`src/rtl/mux4_rr_arbiter.sv`:
```
// Round-robin arbiter for a shared 4:1 selector path. One owner at a time
// drives {s1,s2}, and a grant is forced to move on after MAX_HOLD beats.
module mux4_rr_arbiter #(
  parameter int WIDTH = 8,
  parameter int MAX_HOLD = 4,
  localparam int CW = $clog2(MAX_HOLD + 1)
) (
  input  logic               clk,
  input  logic               rst,
  input  logic [3:0]         req,
  input  logic [4*WIDTH-1:0] data_in,
  input  logic               out_ready,
  output logic [3:0]         gnt,
  output logic               s1,
  output logic               s2,
  output logic               out_valid,
  output logic [WIDTH-1:0]   dout,
  output logic               busy,
  output logic               dbg_state_o,
  output logic [1:0]         dbg_ptr_o,
  output logic [1:0]         dbg_owner_o,
  output logic [CW-1:0]      dbg_cnt_o
);

  // Downstream handshake: a beat moves on any cycle where out_valid and
  // out_ready are both high; out_valid never waits on out_ready.

  typedef enum logic {IDLE = 1'b0, GRANT = 1'b1} state_t;

  localparam logic [CW-1:0] LAST_BEAT = CW'(MAX_HOLD - 1);

  state_t        state_q, state_d;
  logic [1:0]    ptr_q, ptr_d;
  logic [1:0]    owner_q, owner_d;
  logic [CW-1:0] cnt_q, cnt_d;
  logic [3:0]    gnt_q, gnt_d;
  logic [1:0]    sel_q, sel_d;

  logic          xfer;
  logic          release_now;
  logic [1:0]    next_ptr;
  logic [1:0]    winner;

  // First requester at or after p, wrapping mod 4.
  function automatic logic [1:0] pick(input logic [1:0] p, input logic [3:0] r);
    logic [1:0] idx;
    pick = p;
    for (int k = 3; k >= 0; k--) begin
      idx = p + 2'(k);
      if (r[idx]) pick = idx;
    end
  endfunction

  always_ff @(posedge clk or posedge rst) begin
    if (rst) begin
      state_q <= IDLE;
      ptr_q   <= 2'd0;
      owner_q <= 2'd0;
      cnt_q   <= '0;
      gnt_q   <= 4'b0000;
      sel_q   <= 2'd0;
    end else begin
      state_q <= state_d;
      ptr_q   <= ptr_d;
      owner_q <= owner_d;
      cnt_q   <= cnt_d;
      gnt_q   <= gnt_d;
      sel_q   <= sel_d;
    end
  end

  assign out_valid = |(gnt_q & req);
  assign xfer      = out_valid & out_ready;

  always_comb begin
    state_d     = state_q;
    ptr_d       = ptr_q;
    owner_d     = owner_q;
    cnt_d       = cnt_q;
    gnt_d       = gnt_q;
    sel_d       = sel_q;
    release_now = 1'b0;
    next_ptr    = owner_q + 2'd1;
    winner      = 2'd0;
    case (state_q)
      IDLE: begin
        gnt_d = 4'b0000;
        if (|req) begin
          winner  = pick(ptr_q, req);
          owner_d = winner;
          gnt_d   = 4'b0001 << winner;
          sel_d   = winner;
          cnt_d   = '0;
          state_d = GRANT;
        end
      end
      GRANT: begin
        release_now = ~req[owner_q] | (xfer & (cnt_q == LAST_BEAT));
        if (release_now) begin
          // The old owner sits last in the new scan, so it only wins alone.
          ptr_d = next_ptr;
          if (|req) begin
            winner  = pick(next_ptr, req);
            owner_d = winner;
            gnt_d   = 4'b0001 << winner;
            sel_d   = winner;
            cnt_d   = '0;
          end else begin
            gnt_d   = 4'b0000;
            cnt_d   = '0;
            state_d = IDLE;
          end
        end else if (xfer) begin
          cnt_d = cnt_q + CW'(1);
        end
      end
      default: begin
        state_d = IDLE;
        gnt_d   = 4'b0000;
      end
    endcase
  end

  always_comb begin
    dout = data_in[int'(sel_q)*WIDTH +: WIDTH];
  end

  assign gnt         = gnt_q;
  assign s1          = sel_q[1];
  assign s2          = sel_q[0];
  assign busy        = (state_q == GRANT);
  assign dbg_state_o = state_q;
  assign dbg_ptr_o   = ptr_q;
  assign dbg_owner_o = owner_q;
  assign dbg_cnt_o   = cnt_q;

endmodule

```
`config.mk`:
```
export PLATFORM = asap7
export DESIGN_NAME = mux4_rr_arbiter
export DESIGN_NICKNAME = d
export VERILOG_FILES = /design/src/rtl/mux4_rr_arbiter.sv
export SDC_FILE = /design/constraint.sdc
export NUM_CORES = 1
export LEC_CHECK = 0
export BUFFER_PORTS_ARGS = -buffer_cell BUFx3_ASAP7_75t_R
export CORE_ASPECT_RATIO = 0.7
export CORE_MARGIN = 2
export CORE_UTILIZATION = 45
export CORNER = BC
export CTS_CLUSTER_DIAMETER = 40
export CTS_CLUSTER_SIZE = 16
export DETAILED_ROUTE_END_ITERATION = 8
export GPL_TIMING_DRIVEN = 0
export PLACE_DENSITY_LB_ADDON = 0.15
export SLEW_MARGIN = 20
export SYNTH_ARGS = -nofsm -noshare
export SYNTH_HDL_FRONTEND = slang
export SYNTH_SLANG_ARGS = --single-unit
```
`constraint.sdc`:
```
# times in ps, capacitances in fF
create_clock -name clk -period 400 [get_ports clk]
set_input_delay 0 -clock clk [delete_from_list [all_inputs] [get_ports clk]]
set_output_delay 0 -clock clk [all_outputs]
set_load 3 [all_outputs]
```
==> flow_summary.yaml, run 1 <==
clock_network:
  clock_sink_count: 12
  post-cts-setup-buffer-count: 0
  worstSkewPairLatency_ps: 30
  cts_resized: 0
  clkTransAtPathRegs_ps: 15
  ctsRootBufferMaster: "BUFx2_ASAP7_75t_R"
  clock_path_buffers: 2
  htree_num_levels: 1
  cts_made_buffers: 3
  tritoncts: "built"
floorplan:
  floorplan.initialDensity_pct: 47.0
  die_area_um2: 115
  floorplan.die.width_um: 12.0
  core_um2: 42.6
  placementRows: 20
  fp.dieH_um: 9.58
  num_io_pins: 63
timing:
  finalClockSkew_ps: 2.01
  fmax_ghz: 4.39
  final-setup-viol-count: 0
  timing.final.crit_period_ps: 228
  max-slew-margin-rel_pct: 75.8
  drv_slew: 0
  worst_pin_slew_ps: 77.3
  finalCritPeriodShare_pct: 57.0
  grt_setup_unrepaired: "no"
  timing_hold_violations_final: 0
  tns_ps: 0
critical_path:
  crit_path_end_kind: "primary output"
  crit_required_ps: 400
  startpoint_type: "flop"
  critical-path-max-stage-delay_ps: 43
  criticalPathCategory: "reg -> out"
  worstPathMaxFanout: 11
  worst_path_max_delay_cell: "DFFASRHQNx1_ASAP7_75t_R"
  path_cells: "BUFx6f, BUFx2, INVx1, BUFx2, AO21x1, OA21x2, BUFx3"
  critical_path_at_ps: 228
  critical_path.most_common_cell: "BUFx2_ASAP7_75t_R"
final_layout:
  finish.cell_count_without_fillers: 290
  drive_gt1_share_pct: 56.8
  seq_area_um2: 4.55
  layout.nets: 291
  filler_cell_count: 297
  antenna_cells: 0
  areaGrowthSynthToFinish_pct: 35.9
  multi_input_area_um2: 13.0
pwr:
  power.clock.fraction_pct: 4.0
  psw_mw: 0.261
  share_comb_of_total_power_pct: 80.9
  internal_power_mw: 0.345
  irDropWorstVdd_v: 0.00505
  leakage_nw: 16.5
  seq_power_share_pct: 15.1
  sw_frac_of_total_pct: 43.1
  power.density_cell_area_nw_per_um2: 22300
  finalPower_mw: 0.606
placement:
  place.detailed.hpwl_um: 466
  gp_congestion: 0.545
  dp.cells: 285
  port-buffer-count: 59
yosys:
  yosys_register_bits: 12
  syn_area_per_cell_um2: 0.114
  yosys.cell_types.count: 31
  synthCells: 175
  synth_seq_area_share_pct: 22.7
  yosys_warnings: 1
  synth.cell_area_um2: 20.0
global_routing:
  grt_util_m2_pct: 13.0
  grt_pass1_vias: 1765
  gr-total-overflow: 0
  gr-usage-m4_pct: 2.42
  wire_length_of_the_first_global_routing_pass_um: 857
  grt_util_all_layers_pct: 5.90
  global_route_layer_with_the_greatest_usage: "M2"
  maximum_number_of_pins_on_one_net_before_global_route_repair: 13
  globalRoutem3Util_pct: 9.98
route:
  drt_iter0_drc: 41
  drt_pre_antenna_iters: 2
  drt-vias-per-instance: 6.40
  vias: 1855
  finalWirelength_um: 545
  routed_len_inst_um: 1.88
  detail-route-antenna-nets: 0
  post-route-drc-count: 0
min_path:
  min_path_type: "in -> async"
run_status:
  outcome: "finished, final reports clean"
flow_run:
  number_of_maximum_capacitance_constraint_violations: 0
## power groups by stage
stage                     combinational [mW]  clock, mW  sequential, mW
after floorplan                        0.379          0          0.0906
after CTS                              0.493     0.0252          0.0915
final                                  0.490     0.0244          0.0915
after global placement                 0.490          0          0.0924
after detailed placement               0.492          0          0.0929
after global routing                   0.510     0.0265          0.0933
## worst max-delay path: cells and delay by family (launching register included)
family,cells,cell delay [ps]
DFF,1,43
buffers and inverters,5,112
AOI/OAI and AO/OA,2,37
## layout by cell type (no fill, tap or decap), types with 3 or more instances in the layout
cell type	n
AOI21x1_ASAP7_75t_R	5
OA211x2_ASAP7_75t_R	3
BUFx6f_ASAP7_75t_R	3
BUFx3_ASAP7_75t_R	61
BUFx2_ASAP7_75t_R	14
NOR2x1_ASAP7_75t_R	8
OR3x1_ASAP7_75t_R	8
OR2x2_ASAP7_75t_R	9
XNOR2x2_ASAP7_75t_R	3
AND2x2_ASAP7_75t_R	23
INVx1_ASAP7_75t_R	17
TIEHIx1_ASAP7_75t_R	12
AOI22x1_ASAP7_75t_R	4
NAND2x1_ASAP7_75t_R	7
AO32x1_ASAP7_75t_R	3
AO21x1_ASAP7_75t_R	19
DFFASRHQNx1_ASAP7_75t_R	12
OA21x2_ASAP7_75t_R	17
AND3x1_ASAP7_75t_R	3
INVx2_ASAP7_75t_R	3
AO22x1_ASAP7_75t_R	3
## metrics by stage
stage | setup WS [ps] | area [um^2] | util [%] | hold WS, ps
after floorplan | 208 | 20.5 | - | 1.07
after global placement | 199 | 26.8 | 63.0 | 16.8
after detailed placement | 198 | 26.8 | 63.0 | 18.7
after CTS | 175 | 27.2 | 63.8 | 8.02
after global routing | 166 | 27.2 | 63.8 | 9.27
final | 172 | 27.2 | 63.8 | 7.34
## synthesized netlist by cell type
cell	n	area (um^2)
AOI22x1_ASAP7_75t_R	4	0.583
INVx1_ASAP7_75t_R	17	0.744
NAND2x1_ASAP7_75t_R	7	0.612
AOI21x1_ASAP7_75t_R	5	0.583
DFFASRHQNx1_ASAP7_75t_R	12	4.55
NOR3x2_ASAP7_75t_R	1	0.292
AO31x2_ASAP7_75t_R	1	0.233
OAI22x1_ASAP7_75t_R	1	0.146
OR2x2_ASAP7_75t_R	9	0.787
BUFx6f_ASAP7_75t_R	3	0.437
AND2x2_ASAP7_75t_R	23	2.01
OA21x2_ASAP7_75t_R	17	1.74
BUFx12f_ASAP7_75t_R	1	0.262
XNOR2x2_ASAP7_75t_R	3	0.481
AO32x1_ASAP7_75t_R	3	0.350
BUFx3_ASAP7_75t_R	2	0.175
OR3x1_ASAP7_75t_R	8	0.700
AO221x1_ASAP7_75t_R	2	0.292
BUFx2_ASAP7_75t_R	9	0.656
AO22x1_ASAP7_75t_R	3	0.394
AO21x1_ASAP7_75t_R	19	1.66
AND4x1_ASAP7_75t_R	1	0.102
INVx2_ASAP7_75t_R	3	0.175
TIEHIx1_ASAP7_75t_R	1	0.0437
AO21x2_ASAP7_75t_R	2	0.204
OA211x2_ASAP7_75t_R	3	0.350
OR4x1_ASAP7_75t_R	1	0.102
OAI21x1_ASAP7_75t_R	2	0.233
NOR2x1_ASAP7_75t_R	8	0.700
AND3x1_ASAP7_75t_R	3	0.262
OA33x2_ASAP7_75t_R	1	0.146
## state kept, by name, summed over array words and instances (netlist names)
signal,cells
sel_q,2
busy,1
dbg_ptr_o,2
gnt,4
dbg_cnt_o,3
## logic make-up after synthesis
kind of cell,share of synthesized area (%)
buffers and inverters,12.2
DFF,22.7
xor gates and xnor gates,2.41
AOI/OAI and AO/OA,34.5
and+or+nand+nor,27.8
other,0.219
## final cells by class
cell class | count | area share, %
Tap cell | 40 | 4.29
Inverter | 20 | 3.38
Sequential cell | 12 | 16.7
Timing Repair Buffer | 61 | 19.5
Buffer | 15 | 5.63
Multi-Input combinational cell | 127 | 47.7
Clock buffer | 3 | 0.805
Tie cell | 12 | 1.93
## worst paths after layout
path | startpoint | end | slack (ps) | cells past startpoint
setup / recovery | sel_q[0]$_DFFE_PP0P_ | dout[2] | 172 | 7
max in group asynchronous | rst | dbg_ptr_o[0]$_DFFE_PP0P_ | 377 | 4
min in group clk | req[2] | busy$_DFF_PP0_ | 9 | 4
hold / removal | rst | sel_q[1]$_DFFE_PP0P_ | 7 | 4
hold reg to reg | gnt[2]$_DFFE_PP0P_ | gnt[2]$_DFFE_PP0P_ | 39 | 1
setup reg to reg | sel_q[1]$_DFFE_PP0P_ | sel_q[0]$_DFFE_PP0P_ | 195 | 7
## per-layer routing
metal | routed length, um | up-vias
M7 | 0 | -
M6 | 0 | 0
M5 | 62 | 0
M4 | 51 | 50
M3 | 224 | 126
M2 | 206 | 949
M1 | - | 730
## repair_timing
action | in CTS | in global routing
endpoints found under the setup margin | 0 | 0
hold buffers | 2 | 0
endpoints found under the hold margin | 12 | 0
No activity file was read; power rests on OpenSTA's default activity.
==> inputs of run 2 (changes only) <==
==> constraint.sdc (replaced) <==
# times in ps, capacitances in fF
create_clock -name clk -period 221 [get_ports clk]
set_input_delay 0 -clock clk [delete_from_list [all_inputs] [get_ports clk]]
set_output_delay 0 -clock clk [all_outputs]
set_load 3 [all_outputs]
==> flow_summary.yaml, run 2 (synthesis results as in run 1) <==
floorplan:
  floorplan.initialDensity_pct: 47.0
  placementRows: 20
  core_um2: 42.6
  num_io_pins: 63
  fp.dieH_um: 9.58
  floorplan.die.width_um: 12.0
  die_area_um2: 115
critical_path:
  worstPathMaxFanout: 10
  worst_r2r_startpoint: "sel_q[1]$_DFFE_PP0P_"
  cp-startpoint: "sel_q[1]$_DFFE_PP0P_"
  startpoint_type: "flop"
  critical-path-max-stage-delay_ps: 56
  path_cells: "INVx1, OA211x2, AO21x2, NOR3x2, BUFx12f, OA21x2, AO21x2"
  critPathBufInv: 2
  critical_path.most_common_cell: "AO21x2_ASAP7_75t_R"
  worst_path_dominant_cell_family: "compound AO/OA/AOI/OAI gates"
  worst_path_max_delay_cell: "DFFASRHQNx1_ASAP7_75t_R"
  criticalPathCategory: "reg -> reg"
  critical_path_at_ps: 223
  crit_path_end_kind: "flop"
  crit_required_ps: 239
final_layout:
  layout.nets: 290
  filler_cell_count: 295
  mostFrequentLayoutCell: "BUFx3_ASAP7_75t_R"
  layout.cells.most_common_list: "62 x BUFx3_ASAP7_75t_R, 23 x AND2x2_ASAP7_75t_R, 19 x AO21x1_ASAP7_75t_R, 17 x OA21x2_ASAP7_75t_R, 16 x INVx1_ASAP7_75t_R"
  antenna_cells: 0
  drive_gt1_share_pct: 57.0
  areaGrowthSynthToFinish_pct: 35.6
  largest_register_ff_count: 4
route:
  finalWirelength_um: 548
  routed_len_inst_um: 1.90
  routed-wl-m3_um: 225
  m4WireLength_um: 49
  vias: 1853
  drt-m2-wl_um: 211
  detail-route-antenna-nets: 0
  drt_pre_antenna_iters: 2
  drt-vias-per-instance: 6.41
  post-route-drc-count: 0
  drt_iter0_drc: 35
pwr:
  share_comb_of_total_power_pct: 80.8
  irDropWorstVdd_v: 0.00917
  seq_power_share_pct: 15.1
  power.clock.fraction_pct: 4.1
  finalPower_mw: 1.10
  sw_frac_of_total_pct: 43.2
  leakage_nw: 16.5
  internal_power_mw: 0.623
  psw_mw: 0.473
  power.density_cell_area_nw_per_um2: 40400
timing:
  grt_setup_unrepaired: "no"
  fmax_ghz: 4.89
  finalCritPeriodShare_pct: 92.5
  final-setup-viol-count: 0
  timing.final.crit_period_ps: 204
  timing_hold_violations_final: 0
  finalClockSkew_ps: 2.14
  tns_ps: 0
  drv_slew: 0
  max-slew-margin-rel_pct: 75.9
  worst_pin_slew_ps: 77.2
clock_network:
  worstSkewPairLatency_ps: 30
  htree_num_levels: 1
  clock_path_buffers: 2
  clock_sink_count: 12
  clkTransAtPathRegs_ps: 15
  post-cts-setup-buffer-count: 0
  ctsRootBufferMaster: "BUFx2_ASAP7_75t_R"
  tritoncts: "built"
  cts_made_buffers: 3
global_routing:
  gr-total-overflow: 0
  grt_util_all_layers_pct: 5.90
  maximum_number_of_pins_on_one_net_before_global_route_repair: 13
  grt_pass1_vias: 1765
  wire_length_of_the_first_global_routing_pass_um: 857
placement:
  port-buffer-count: 59
  place.detailed.hpwl_um: 466
  gp_congestion: 0.545
flow_run:
  number_of_maximum_capacitance_constraint_violations: 0
min_path:
  min_path_type: "in -> async"
run_status:
  outcome: "finished, final reports clean"
-- run 2: cell count changes in the layout (fill, tap and decap cells not counted), sizes merged --
cell / change
BUF: -1
-- run 2: repair_timing --
item / in CTS / in global routing
pin swaps: 0 / 0
endpoints found under the setup margin: 8 / 7
resized for setup: 1 / 1
gates cloned: 0 / 0
hold endpoints to repair: 12 / 0
hold buffers: 2 / 0
-- run 2: power groups by stage --
stage,logic [mW],clock network (mW),registers (mW)
3_3_place_gp,0.887,0,0.167
4_1_cts,0.894,0.0456,0.166
2_1_floorplan,0.686,0,0.164
6_report,0.886,0.0445,0.166
3_5_place_dp,0.890,0,0.168
5_1_grt,0.922,0.0480,0.169
-- run 2: layout make-up --
type	count	area [um^2]	area share (%)
inverter	20	0.933	3.44
timing repair buffer	61	5.31	19.6
sequential	12	4.55	16.8
buffer	14	1.47	5.43
clock buffer	3	0.219	0.806
tap	40	1.17	4.30
multi-input combinational	127	13.0	47.8
tie	12	0.525	1.93
-- run 2: path summary, 6_finish.rpt --
check / cells past startpoint / slack [ps] / end
worst max-delay path: 7 / 17 / sel_q[0]$_DFFE_PP0P_
worst min-delay path: 4 / 7 / sel_q[1]$_DFFE_PP0P_
worst max register to register: 7 / 17 / sel_q[0]$_DFFE_PP0P_
worst min register to register: 1 / 39 / gnt[2]$_DFFE_PP0P_
max in group asynchronous: 4 / 198 / dbg_ptr_o[0]$_DFFE_PP0P_
min in group clk: 4 / 9 / busy$_DFF_PP0_
-- run 2: routing by layer --
metal	track usage (%)	part of all wire [%]	vias up
M3	9.98	41	133
M1	-	-	728
M7	0	0	-
M4	2.42	8.9	50
M5	3.89	11	0
M2	13.0	39	942
M6	0	0	0
-- run 2: worst min-delay path, stage by stage --
cell and delay [ps]:
BUFx2_ASAP7_75t_R 11, BUFx3_ASAP7_75t_R 11, BUFx2_ASAP7_75t_R 12, INVx1_ASAP7_75t_R 30
-- run 2: per-stage QoR --
step	area [um^2]	util [%]	setup WS (ps)	instances	hold slack [ps]
2_1_floorplan	20.5	-	29.4	186	1.07
3_3_place_gp	26.8	63.0	20.3	285	16.8
3_5_place_dp	26.8	63.0	19.1	285	18.7
4_1_cts	27.2	63.9	0.812	290	8.02
5_1_grt	27.1	63.7	11.3	289	9.27
6_report	27.1	63.7	16.6	289	7.31
